## src/rtl/tomasulo_pkg.sv

```systemverilog
// Shared Tomasulo core definitions: datapath widths, func codes and the
// reservation-station entry layout with its CDB snoop helper.
package tomasulo_pkg;

  localparam int DW = 8;
  localparam int TW = 3;
  localparam int FW = 4;
  localparam int RW = 4;

  typedef enum logic [FW-1:0] {
    FN_ADD = 4'b0000,
    FN_SUB = 4'b0001,
    FN_MUL = 4'b0010,
    FN_DIV = 4'b0011,
    FN_LD  = 4'b0100,
    FN_ST  = 4'b0101
  } func_e;

  typedef struct packed {
    logic          rdy;
    logic [DW-1:0] data;
    logic [TW-1:0] tag;
  } rs_opnd_t;

  typedef struct packed {
    logic          valid;
    logic [FW-1:0] func;
    logic [RW-1:0] rd;
    logic [TW-1:0] rob;
    rs_opnd_t      rs1;
    rs_opnd_t      rs2;
  } rs_entry_t;

  // A waiting operand whose producer tag is on the CDB takes the broadcast value.
  function automatic rs_opnd_t snoop_opnd(input rs_opnd_t o, input logic cv,
                                          input logic [TW-1:0] ct, input logic [DW-1:0] cd);
    rs_opnd_t r;
    r = o;
    if (!o.rdy && cv && (o.tag == ct)) begin
      r.rdy  = 1'b1;
      r.data = cd;
    end
    return r;
  endfunction

endpackage

```

## src/rtl/rs_oldest_pick.sv

```systemverilog
// Oldest-first selector: lowest set bit of the ready vector wins, reported
// both as a one-hot grant and as a binary index.
module rs_oldest_pick #(
  parameter  int DEPTH = 4,
  localparam int IW    = $clog2(DEPTH)
) (
  input  logic [DEPTH-1:0] req_i,
  output logic [DEPTH-1:0] grant_o,
  output logic [IW-1:0]    idx_o,
  output logic             any_o
);

  // seen[i] is set when any slot below i is requesting.
  logic [DEPTH:0] seen;

  assign seen[0] = 1'b0;

  generate
    for (genvar gi = 0; gi < DEPTH; gi++) begin : g_chain
      assign seen[gi+1]  = seen[gi] | req_i[gi];
      assign grant_o[gi] = req_i[gi] & ~seen[gi];
    end
  endgenerate

  always_comb begin
    idx_o = '0;
    for (int i = 0; i < DEPTH; i++) begin
      if (grant_o[i]) idx_o = IW'(i);
    end
  end

  assign any_o = seen[DEPTH];

endmodule

```

## src/rtl/reservation_station.sv

```systemverilog
// Collapsing reservation station: slot 0 is oldest, operands wait on ROB tags
// resolved by CDB snooping, and the oldest fully-ready entry is offered to exec.
module reservation_station
  import tomasulo_pkg::*;
#(
  parameter  int DEPTH = 4,
  localparam int CW    = $clog2(DEPTH + 1),
  localparam int IW    = $clog2(DEPTH)
) (
  input  logic          clk1,
  input  logic          rst_n,
  input  logic          flush,
  input  logic          iss_valid,
  output logic          iss_ready,
  input  logic [FW-1:0] iss_func,
  input  logic [RW-1:0] iss_rd,
  input  logic [TW-1:0] iss_rob,
  input  logic          iss_rs1_rdy,
  input  logic [DW-1:0] iss_rs1_data,
  input  logic [TW-1:0] iss_rs1_tag,
  input  logic          iss_rs2_rdy,
  input  logic [DW-1:0] iss_rs2_data,
  input  logic [TW-1:0] iss_rs2_tag,
  input  logic          cdb_valid,
  input  logic [TW-1:0] cdb_tag,
  input  logic [DW-1:0] cdb_data,
  output logic          disp_valid,
  input  logic          disp_ready,
  output logic [FW-1:0] disp_func,
  output logic [DW-1:0] disp_rs1_data,
  output logic [DW-1:0] disp_rs2_data,
  output logic [TW-1:0] disp_rob_ind,
  output logic [RW-1:0] disp_rd,
  output logic [CW-1:0] count
);

  rs_entry_t        ent_q [DEPTH];
  rs_entry_t        ent_d [DEPTH];
  rs_entry_t        snp   [DEPTH];
  rs_entry_t        shf   [DEPTH];
  rs_entry_t        new_ent;
  logic [CW-1:0]    count_q, count_d, wr_slot;
  logic [DEPTH-1:0] rdy_vec, grant;
  logic [IW-1:0]    pick_idx;
  logic             any_rdy, issue_acc, disp_fire;

  // Readiness comes from registered state only, so a CDB wake-up dispatches next cycle.
  generate
    for (genvar gi = 0; gi < DEPTH; gi++) begin : g_rdy
      assign rdy_vec[gi] = ent_q[gi].valid & ent_q[gi].rs1.rdy & ent_q[gi].rs2.rdy;
    end
  endgenerate

  rs_oldest_pick #(.DEPTH(DEPTH)) u_pick (
    .req_i   (rdy_vec),
    .grant_o (grant),
    .idx_o   (pick_idx),
    .any_o   (any_rdy)
  );

  assign iss_ready  = (count_q < CW'(DEPTH));
  assign issue_acc  = iss_valid & iss_ready;
  assign disp_valid = any_rdy;
  assign disp_fire  = any_rdy & disp_ready;
  assign count      = count_q;
  assign wr_slot    = disp_fire ? (count_q - CW'(1)) : count_q;

  always_comb begin
    disp_func     = '0;
    disp_rs1_data = '0;
    disp_rs2_data = '0;
    disp_rob_ind  = '0;
    disp_rd       = '0;
    for (int i = 0; i < DEPTH; i++) begin
      if (grant[i]) begin
        disp_func     = ent_q[i].func;
        disp_rs1_data = ent_q[i].rs1.data;
        disp_rs2_data = ent_q[i].rs2.data;
        disp_rob_ind  = ent_q[i].rob;
        disp_rd       = ent_q[i].rd;
      end
    end
  end

  // Snooped view of every slot, and the same view shifted down by one for collapse.
  always_comb begin
    for (int i = 0; i < DEPTH; i++) begin
      snp[i] = ent_q[i];
      if (ent_q[i].valid) begin
        snp[i].rs1 = snoop_opnd(ent_q[i].rs1, cdb_valid, cdb_tag, cdb_data);
        snp[i].rs2 = snoop_opnd(ent_q[i].rs2, cdb_valid, cdb_tag, cdb_data);
      end
    end
    for (int i = 0; i < DEPTH - 1; i++) shf[i] = snp[i+1];
    shf[DEPTH-1] = '0;
  end

  always_comb begin
    new_ent          = '0;
    new_ent.valid    = 1'b1;
    new_ent.func     = iss_func;
    new_ent.rd       = iss_rd;
    new_ent.rob      = iss_rob;
    new_ent.rs1.rdy  = iss_rs1_rdy;
    new_ent.rs1.data = iss_rs1_rdy ? iss_rs1_data : '0;
    new_ent.rs1.tag  = iss_rs1_tag;
    new_ent.rs2.rdy  = iss_rs2_rdy;
    new_ent.rs2.data = iss_rs2_rdy ? iss_rs2_data : '0;
    new_ent.rs2.tag  = iss_rs2_tag;
    new_ent.rs1      = snoop_opnd(new_ent.rs1, cdb_valid, cdb_tag, cdb_data);
    new_ent.rs2      = snoop_opnd(new_ent.rs2, cdb_valid, cdb_tag, cdb_data);
  end

  always_comb begin
    for (int i = 0; i < DEPTH; i++) begin
      ent_d[i] = (disp_fire && (IW'(i) >= pick_idx)) ? shf[i] : snp[i];
      if (issue_acc && (wr_slot == CW'(i))) ent_d[i] = new_ent;
      if (flush) ent_d[i] = '0;
    end
    count_d = count_q;
    if (flush) count_d = '0;
    else if (issue_acc && !disp_fire) count_d = count_q + CW'(1);
    else if (!issue_acc && disp_fire) count_d = count_q - CW'(1);
  end

  always_ff @(posedge clk1 or negedge rst_n) begin
    if (!rst_n) begin
      count_q <= '0;
      for (int i = 0; i < DEPTH; i++) ent_q[i] <= '0;
    end else begin
      count_q <= count_d;
      for (int i = 0; i < DEPTH; i++) ent_q[i] <= ent_d[i];
    end
  end

endmodule

```

## config.mk

```make
export PLATFORM = ihp-sg13g2
export DESIGN_NAME = reservation_station
export DESIGN_NICKNAME = d
export VERILOG_FILES = /design/src/rtl/tomasulo_pkg.sv /design/src/rtl/rs_oldest_pick.sv /design/src/rtl/reservation_station.sv
export SDC_FILE = /design/constraint.sdc
export NUM_CORES = 1
export LEC_CHECK = 0
export ABC_CLOCK_PERIOD_IN_PS = 1710
export BUFFER_PORTS_ARGS = -buffer_cell sg13g2_buf_4
export CORE_MARGIN = 25
export CORE_UTILIZATION = 29
export CTS_BUF_LIST = sg13g2_buf_8
export CTS_CLUSTER_SIZE = 5
export DETAILED_ROUTE_END_ITERATION = 12
export PLACE_DENSITY = 0.5
export SYNTH_ARGS = -nofsm -noshare
export SYNTH_HDL_FRONTEND = slang
export SYNTH_SLANG_ARGS = --single-unit
```

## constraint.sdc

```tcl
create_clock -name clk1 -period 1.71 [get_ports clk1]
set_input_delay 0.171 -clock clk1 [delete_from_list [all_inputs] [get_ports clk1]]
set_output_delay 0.171 -clock clk1 [all_outputs]
set_load 0.02 [all_outputs]
```

## ihp-sg13g2_excerpts/config.mk

```make
# Excerpt of ihp-sg13g2/config.mk
# The design's config.mk overrides what is set with ?=.
export DONT_USE_CELLS += \
sg13g2_lgcp_1 \
sg13g2_sighold \
sg13g2_slgcp_1 \
sg13g2_dfrbp_2
export CORE_MARGIN ?= 17.5
export PLACE_DENSITY ?= 0.65
export MIN_ROUTING_LAYER    ?= Metal2
export MAX_ROUTING_LAYER    ?= Metal5
```

## ihp-sg13g2_excerpts/tech.lef

```lef
# Excerpt of ihp-sg13g2/lef/sg13g2_tech.lef
LAYER Metal2
  TYPE ROUTING ;
  DIRECTION VERTICAL ;
  PITCH 0.48 ;
  WIDTH 0.20 ;
END Metal2
LAYER Metal3
  TYPE ROUTING ;
  DIRECTION HORIZONTAL ;
  PITCH 0.42 ;
  WIDTH 0.20 ;
END Metal3
LAYER Metal4
  TYPE ROUTING ;
  DIRECTION VERTICAL ;
  PITCH 0.48 ;
  WIDTH 0.20 ;
END Metal4
LAYER Metal5
  TYPE ROUTING ;
  DIRECTION HORIZONTAL ;
  PITCH 0.42 ;
  WIDTH 0.20 ;
END Metal5
# Excerpt of ihp-sg13g2/lef/sg13g2_stdcell.lef
SITE CoreSite
  CLASS CORE ;
  SIZE 0.48 BY 3.78 ;
END CoreSite
```

## ihp-sg13g2_excerpts/setRC.tcl

```tcl
# Excerpt of ihp-sg13g2/setRC.tcl
# kohm/um and pF/um, for estimates until the routed wires are extracted.
set_layer_rc -layer Metal2 -resistance 2.53519E-03 -capacitance 1.69121E-04
set_layer_rc -layer Metal3 -resistance 1.54329E-03 -capacitance 1.82832E-04
set_layer_rc -layer Metal4 -resistance 6.31424E-04 -capacitance 1.66454E-04
set_layer_rc -layer Metal5 -resistance 6.84051E-04 -capacitance 8.57431E-05
set_wire_rc -signal -resistance 2.07259E-03 -capacitance 1.73072E-04
set_wire_rc -clock -resistance 2.48603E-03 -capacitance 1.44812E-04
```

## ihp-sg13g2_excerpts/cells.lib

```liberty
/* An excerpt, not the whole library; the values are those that the flow read. Cells: for some kinds
   of gate, the type with the most total area after synthesis. Some cells of the worst setup path
   after synthesis are included. Some of that path's arcs have their delay table, with only the
   index points near the path's slews and loads. The other tables are samples, cut to their first
   index points. Everything else is left out. */
/* ihp-sg13g2/lib/sg13g2_stdcell_typ_1p20V_25C.lib */
library (sg13g2_stdcell_typ_1p20V_25C) {
  delay_model : table_lookup;
  capacitive_load_unit (1,pf);
  leakage_power_unit : "1pW";
  time_unit : "1ns";
  voltage_unit : "1V";
  nom_temperature : 25;
  nom_voltage : 1.2;
  operating_conditions (sg13g2_stdcell_typ_1p20V_25C) {
    process : 1;
    temperature : 25;
    voltage : 1.2;
  }
  lu_table_template (TIMING_DELAY_7x7ds1) {
    variable_1 : input_net_transition;
    variable_2 : total_output_net_capacitance;
  }
  power_lut_template (passive_POWER_7x1ds1) {
    variable_1 : input_transition_time;
  }
  cell (sg13g2_a22oi_1) {
    area : 10.8486;
    cell_leakage_power : 138.865;
    pin (Y) {
      direction : "output";
      function : "!((A1*A2)+(B1*B2))";
    }
    pin (A1) {
      direction : "input";
      capacitance : 0.00310361;
    }
    pin (A2) {
      direction : "input";
      capacitance : 0.00309569;
    }
    pin (B1) {
      direction : "input";
      capacitance : 0.00303787;
    }
    pin (B2) {
      direction : "input";
      capacitance : 0.00301539;
    }
  }
  cell (sg13g2_buf_2) {
    area : 9.072;
    pin (X) {
      direction : "output";
      function : "A";
      timing () {
        related_pin : "A";
        timing_sense : positive_unate;
        timing_type : combinational;
        cell_rise (TIMING_DELAY_7x7ds1) {
          index_1 ("0.0186, 0.0966");
          index_2 ("0.001, 0.0468");
          values ( \
            "0.0560683, 0.126202", \
            "0.0935084, 0.164723" \
          );
        }
      }
    }
    pin (A) {
      direction : "input";
      capacitance : 0.00261926;
    }
  }
  cell (sg13g2_dfrbpq_1) {
    area : 48.9888;
    cell_leakage_power : 510.516;
    pin (Q) {
      direction : "output";
      function : "IQ";
    }
    pin (CLK) {
      direction : "input";
      capacitance : 0.00276968;
      internal_power () {
        rise_power (passive_POWER_7x1ds1) {
          index_1 ("0.0186, 0.0966");
          values ( \
            "0.0110468, 0.0106605" \
          );
        }
      }
    }
    pin (D) {
      direction : "input";
      capacitance : 0.00141962;
    }
    pin (RESET_B) {
      direction : "input";
      capacitance : 0.00508666;
    }
    ff (IQ,IQN) {
      clear : "RESET_B'";
      clocked_on : "CLK";
      next_state : "D";
    }
  }
  cell (sg13g2_mux2_1) {
    area : 18.144;
    cell_leakage_power : 246.339;
    pin (X) {
      direction : "output";
      function : "(!S*A0)+(S*A1)";
    }
    pin (A0) {
      direction : "input";
      capacitance : 0.00278055;
    }
    pin (A1) {
      direction : "input";
      capacitance : 0.00288461;
    }
    pin (S) {
      direction : "input";
      capacitance : 0.00505031;
    }
  }
  cell (sg13g2_nand2_1) {
    area : 7.2576;
    cell_leakage_power : 81.2456;
    pin (Y) {
      direction : "output";
      function : "!(A*B)";
    }
    pin (A) {
      direction : "input";
      capacitance : 0.00288593;
    }
    pin (B) {
      direction : "input";
      capacitance : 0.00297812;
    }
  }
  cell (sg13g2_nand3_1) {
    area : 9.072;
    pin (Y) {
      direction : "output";
      function : "!(A*B*C)";
      timing () {
        related_pin : "B";
        timing_sense : negative_unate;
        timing_type : combinational;
        cell_fall (TIMING_DELAY_7x7ds1) {
          index_1 ("0.0186, 0.0966");
          index_2 ("0.001, 0.0234");
          values ( \
            "0.0533148, 0.188643", \
            "0.0793009, 0.223065" \
          );
        }
      }
    }
    pin (A) {
      direction : "input";
      capacitance : 0.00287977;
    }
    pin (B) {
      direction : "input";
      capacitance : 0.00300949;
    }
    pin (C) {
      direction : "input";
      capacitance : 0.00297917;
    }
  }
  cell (sg13g2_nor2_1) {
    area : 7.2576;
    cell_leakage_power : 82.9235;
    pin (Y) {
      direction : "output";
      function : "!(A+B)";
    }
    pin (A) {
      direction : "input";
      capacitance : 0.00304068;
    }
    pin (B) {
      direction : "input";
      capacitance : 0.00291906;
    }
  }
  cell (sg13g2_nor4_2) {
    area : 21.7728;
    pin (Y) {
      direction : "output";
      function : "!(A+B+C+D)";
      timing () {
        related_pin : "B";
        timing_sense : negative_unate;
        timing_type : combinational;
        cell_rise (TIMING_DELAY_7x7ds1) {
          index_1 ("0.0186, 0.0966, 0.174");
          index_2 ("0.001, 0.0468, 0.078");
          values ( \
            "0.106402, 0.381209, 0.565723", \
            "0.131772, 0.407908, 0.592791", \
            "0.148284, 0.429142, 0.614416" \
          );
        }
      }
    }
    pin (A) {
      direction : "input";
      capacitance : 0.00575888;
    }
    pin (B) {
      direction : "input";
      capacitance : 0.00571716;
    }
    pin (C) {
      direction : "input";
      capacitance : 0.00567206;
    }
    pin (D) {
      direction : "input";
      capacitance : 0.00553397;
    }
  }
  cell (sg13g2_or2_1) {
    area : 9.072;
    pin (X) {
      direction : "output";
      function : "(A+B)";
      timing () {
        related_pin : "B";
        timing_sense : positive_unate;
        timing_type : combinational;
        cell_rise (TIMING_DELAY_7x7ds1) {
          index_1 ("0.0966, 0.174, 0.3294");
          index_2 ("0.001, 0.0234");
          values ( \
            "0.0863646, 0.152687", \
            "0.107793, 0.174958", \
            "0.137422, 0.208057" \
          );
        }
      }
    }
    pin (A) {
      direction : "input";
      capacitance : 0.00246875;
    }
    pin (B) {
      direction : "input";
      capacitance : 0.00229712;
    }
  }
}
```

Cells and area after synthesis, for the excerpt's cell types --
Cells by type:
- dfrbpq_1 | number 147, area 7201.4 um2
- mux2_1 | number 173, area 3138.9 um2
- nor2_1 | number 129, area 936.2 um2
- nand2_1 | number 126, area 914.5 um2
- a22oi_1 | number 60, area 650.9 um2
- nand3_1 | number 34, area 308.4 um2
- buf_2 | number 26, area 235.9 um2
- nor4_2 | number 5, area 108.9 um2
- or2_1 | number 3, area 27.2 um2
- types not in the excerpt (24) | number 352, area 3496.3 um2
- all cells | number 1055, area 17018.6 um2

Cell delays on the worst setup path before layout --
Ideal clock, no wire load.
Launch: kind flip-flop to flip-flop, clock arrival at the launching flip-flop 0.0000 ns
Arc by arc:
- dfrbpq_1 | pins CLK to Q, transitions rise to rise, input transition 0.0000 ns, fanout 5, load capacitance 0.0150 pF, cell delay 0.1882 ns, output arrival 0.1882 ns
- nand3_1 | pins B to Y, transitions rise to fall, input transition 0.0710 ns, fanout 4, load capacitance 0.0111 pF, cell delay 0.1346 ns, output arrival 0.3228 ns
- and4_1 | pins A to X, transitions fall to fall, input transition 0.1179 ns, fanout 1, load capacitance 0.0036 pF, cell delay 0.1122 ns, output arrival 0.4350 ns
- buf_4 | pins A to X, transitions fall to fall, input transition 0.0270 ns, fanout 4, load capacitance 0.0254 pF, cell delay 0.0834 ns, output arrival 0.5184 ns
- nor4_2 | pins B to Y, transitions fall to rise, input transition 0.0344 ns, fanout 4, load capacitance 0.0195 pF, cell delay 0.2226 ns, output arrival 0.7410 ns
- or2_1 | pins B to X, transitions rise to rise, input transition 0.2242 ns, fanout 1, load capacitance 0.0027 pF, cell delay 0.1224 ns, output arrival 0.8634 ns
- buf_2 | pins A to X, transitions rise to rise, input transition 0.0298 ns, fanout 3, load capacitance 0.0156 pF, cell delay 0.0839 ns, output arrival 0.9474 ns
- buf_8 | pins A to X, transitions rise to rise, input transition 0.0438 ns, fanout 10, load capacitance 0.0361 pF, cell delay 0.0819 ns, output arrival 1.0292 ns
- buf_8 | pins A to X, transitions rise to rise, input transition 0.0324 ns, fanout 10, load capacitance 0.0301 pF, cell delay 0.0740 ns, output arrival 1.1032 ns
- nor2_1 | pins A to Y, transitions rise to fall, input transition 0.0290 ns, fanout 1, load capacitance 0.0054 pF, cell delay 0.0393 ns, output arrival 1.1425 ns
- nor3_2 | pins C to Y, transitions fall to rise, input transition 0.0295 ns, fanout 1, load capacitance 0.0014 pF, cell delay 0.0514 ns, output arrival 1.1939 ns
At the end point: arrival 1.1939 ns, required time 1.5832 ns, setup slack 0.3893 ns

==> metrics.log <==
[metrics] status: complete, but fails checks
[metrics] violations in the final reports: max-fanout violations
[metrics] post-placement cell count: 1209
[metrics] number of antenna violations at the first check in global routing: 0
[metrics] Cell Area, Synth: 17000 µm²
[metrics] count of endpoints failing hold in the final timing report: 0
[metrics] Routed Metal2 length: 23.4 mm
[metrics] Maximum Capacitance Violations: 0
[metrics] maximum buffer depth of the clock tree: 3
[metrics] classification of the worst setup path: reg -> out
[metrics] Detailed Route Iter0 Violations: 375
[metrics] multi-input logic area: 8650 µm²
[metrics] share of total power in the clock network: 35.9%
[metrics] Die Wd: 292 µm
[metrics] clock tree from TritonCTS: done
[metrics] post-layout min period: 1630 ps
[metrics] Total Nets Final: 1315
[metrics] worst hold stages: 2
[metrics] top_reg_cell synth: dfrbpq_1
[metrics] Post-synth top cells: mux2_1, dfrbpq_1, nor2_1
[metrics] Detail Route Metal3 WL: 20.7 mm
[metrics] count of unresolved DRC violations after routing: 0
[metrics] required time at the endpoint of the critical path: 1540 ps
[metrics] leak pwr: 2450 nW
[metrics] clock insertion delay at the later pin of the skew report: 300 ps
[metrics] Max-slew headroom: 81.5%
[metrics] clock sinks: 147
[metrics] actual transition at the worst max-transition pin: 463 ps
[metrics] RSZ-0062 raised after global routing: yes
[metrics] vias in the first global route: 8696
[metrics] fill count: 3747
[metrics] HPWL reported at the end of detailed placement: 34.9 mm
[metrics] number of ports placed on the die boundary: 84
[metrics] HP Class: in -> reg
[metrics] combinational group share of total power: 9.9%
[metrics] synthesis-stage register bit count: 147
[metrics] via count: 8198
[metrics] tap cells: 0
[metrics] Power Density: 458 nW/µm²
[metrics] most frequently used cell type in the post-synthesis netlist: mux2_1
[metrics] area fraction in compound gates after synthesis: 8.46%
[metrics] number of placement rows: 63
[metrics] final setup fails: 0
[metrics] Switching Fraction: 19.3%
[metrics] routed length per placed instance: 35.7 µm
[metrics] Clock Pin Slew Worst Setup and Hold Paths: 30 ps
[metrics] worst-case register-to-register setup slack: 110 ps
[metrics] Post-Route WL: 45.4 mm
[metrics] share of synthesized area occupied by flip-flops and latches: 42.3%
[metrics] data arrival time of the critical path: 1460 ps
[metrics] fraction of final layout cells sized beyond drive strength 1: 18.3%
[metrics] count of input and output buffers: 83
[metrics] Via density: 6.43
[metrics] Syn. warnings: 1
[metrics] Congestion Overflow GR: 0
[metrics] final core utilization: 35.0%
[metrics] area of all placed cells without fillers: 20100 µm²
[metrics] proportion of synthesized area in mux cells: 18.4%
[metrics] first-pass GRT wire length: 67.7 mm
[metrics] xor/xnor cell area share of the yosys netlist: 2.73%
[metrics] max-slew violation total from the final report: 0
[metrics] FMAX: 615 MHz
[metrics] number of buffers created by CTS: 49
[metrics] Mapped Nets: 1107
[metrics] relative area change from synthesis to final layout: 18.2%
[metrics] simple logic cell fraction of the synthesized area: 21.0%
[metrics] design internal power: 7.44 mW
[metrics] clock tree skew after final layout: 6.34 ps
[metrics] Clock Root Buffer: buf_8
[metrics] overall die height: 292 µm
[metrics] Metal4 Wirelength: 1.31 mm
[metrics] diode count: 0
[metrics] synth unique cells: 33
[metrics] filler-free cell count of the finished design: 1274
[metrics] crit start category: flip-flop
[metrics] mean cell area of the mapped netlist: 16.1 µm²
[metrics] largest net degree at the start of global routing: 17
[metrics] worst vdd rail ir drop: 6990 µV
[metrics] pins over their fanout limit: 1
[metrics] area of the die: 85400 µm²
[metrics] number of iterations in the first detailed-routing pass: 5
[metrics] Placement Cell Area: 18700 µm²
[metrics] number of cells on the worst reg-to-reg path: 9
[metrics] share of the cycle needed by the critical path after routing: 95.2%
[metrics] largest family of logic cells by synthesized area: simple AND/OR/NAND/NOR gates
[metrics] number of routed nets with antenna violations: 0
[metrics] cell count after synthesis: 1055
[metrics] post-synthesis cell type with the largest combined area: dfrbpq_1
[metrics] largest cells by area after synthesis: dfrbpq_1, mux2_1, nor2_1
[metrics] global router's overall resource usage: 7.05%
[metrics] core region area: 57500 µm²
[metrics] H-tree level count: 5
[metrics] sequential share of power: 54.2%
[metrics] placer congestion estimate: 0.496
[metrics] initial core utilization: 29.6%
[metrics] worst-path maximum fanout: 8
[metrics] share of the synthesized area in the top cell type: 42.3%
[metrics] count of hold buffers inserted by post-cts repair: 0
[metrics] register area: 7210 µm²
[metrics] Critical Path Sink Type: output port
[metrics] Sw Pwr: 1.78 mW
## cell usage in the layout, fill, tap and decap left out, types with 5 or more instances in the layout
| cell type | count |
|---|---|
| nand3_1 | 34 |
| nor4_2 | 6 |
| nor3_1 | 43 |
| buf_2 | 44 |
| nor2_1 | 126 |
| nand2b_1 | 41 |
| nand3b_1 | 8 |
| inv_1 | 58 |
| nand2_1 | 126 |
| nor4_1 | 8 |
| a21oi_1 | 41 |
| mux2_1 | 173 |
| o21ai_1 | 40 |
| nor3_2 | 11 |
| dfrbpq_1 | 142 |
| buf_8 | 61 |
| buf_1 | 96 |
| xor2_1 | 30 |
| dfrbpq_2 | 5 |
| nor2_2 | 5 |
| a22oi_1 | 60 |
| buf_4 | 96 |
## through the flow
step | hold WS [ps] | power (mW) | setup TNS [ps] | setup slack, ps
after global routing | 9.04 | 9.51 | -121 | -26.0
after floorplan | 263 | 5.60 | 0 | 389
after CTS | 7.55 | 9.23 | 0 | 1.43
after detailed placement | 277 | 5.93 | -11.6 | -8.54
after global placement | 273 | 5.92 | 0 | 24.6
final | 35.8 | 9.22 | 0 | 82.8
## final cells by class
cell class              instances  share of cell area, %
clock inverters                13                  0.352
multi-input cells             771                   43.0
flip-flops and latches        147                   35.9
clock buffers                  49                   5.75
repair buffers                248                   13.8
inverters                      46                   1.27
## worst max-delay path, stage by stage, from the launching register on
cell      delay [ps]
dfrbpq_1         210
nand3_1          160
buf_1            110
nand2_1           40
nor2_1            60
buf_2            110
buf_4            110
nand2_1           50
nand3_1          150
buf_4            140
## cell families after synthesis
kind of cell	Yosys count
AND/OR/NAND/NOR	421
multiplexers	173
flip-flops	147
AO/OA/AOI/OAI	145
XOR/XNOR	32
buffers and inverters	137
## routing by layer
metal | global-route usage (%) | share of wire, %
Metal2 | 17.0 | 51
Metal3 | 11.7 | 46
Metal4 | 0.0907 | 2.9
Metal5 | 0 | 0.079
## power groups by stage
stage | combinational, mW | sequential (mW) | clock, mW
after floorplan | 0.596 | 5.01 | 0
after global placement | 0.894 | 5.03 | 0
after detailed placement | 0.898 | 5.03 | 0
after CTS | 0.904 | 4.99 | 3.33
after global routing | 1.01 | 5.01 | 3.50
final | 0.916 | 4.99 | 3.31
## sequential cells by signal, summed over array words and instances (netlist names)
register  flops
ent_q       144
count         3
## timing repair
action / in CTS / in global routing
pin swaps: 2 / 5
setup endpoints to repair: 27 / 83
resized for setup: 10 / 25
setup buffers: 0 / 3
## worst paths after layout
check                            from                to
max                         ent_q[83]  disp_rs2_data[1]
min                             flush          count[2]
max reg2reg                 ent_q[35]         ent_q[99]
min reg2reg                ent_q[126]        ent_q[126]
max in group asynchronous       rst_n         ent_q[20]
min in group asynchronous       rst_n        ent_q[110]
Power figures use the tool's default switching activity.
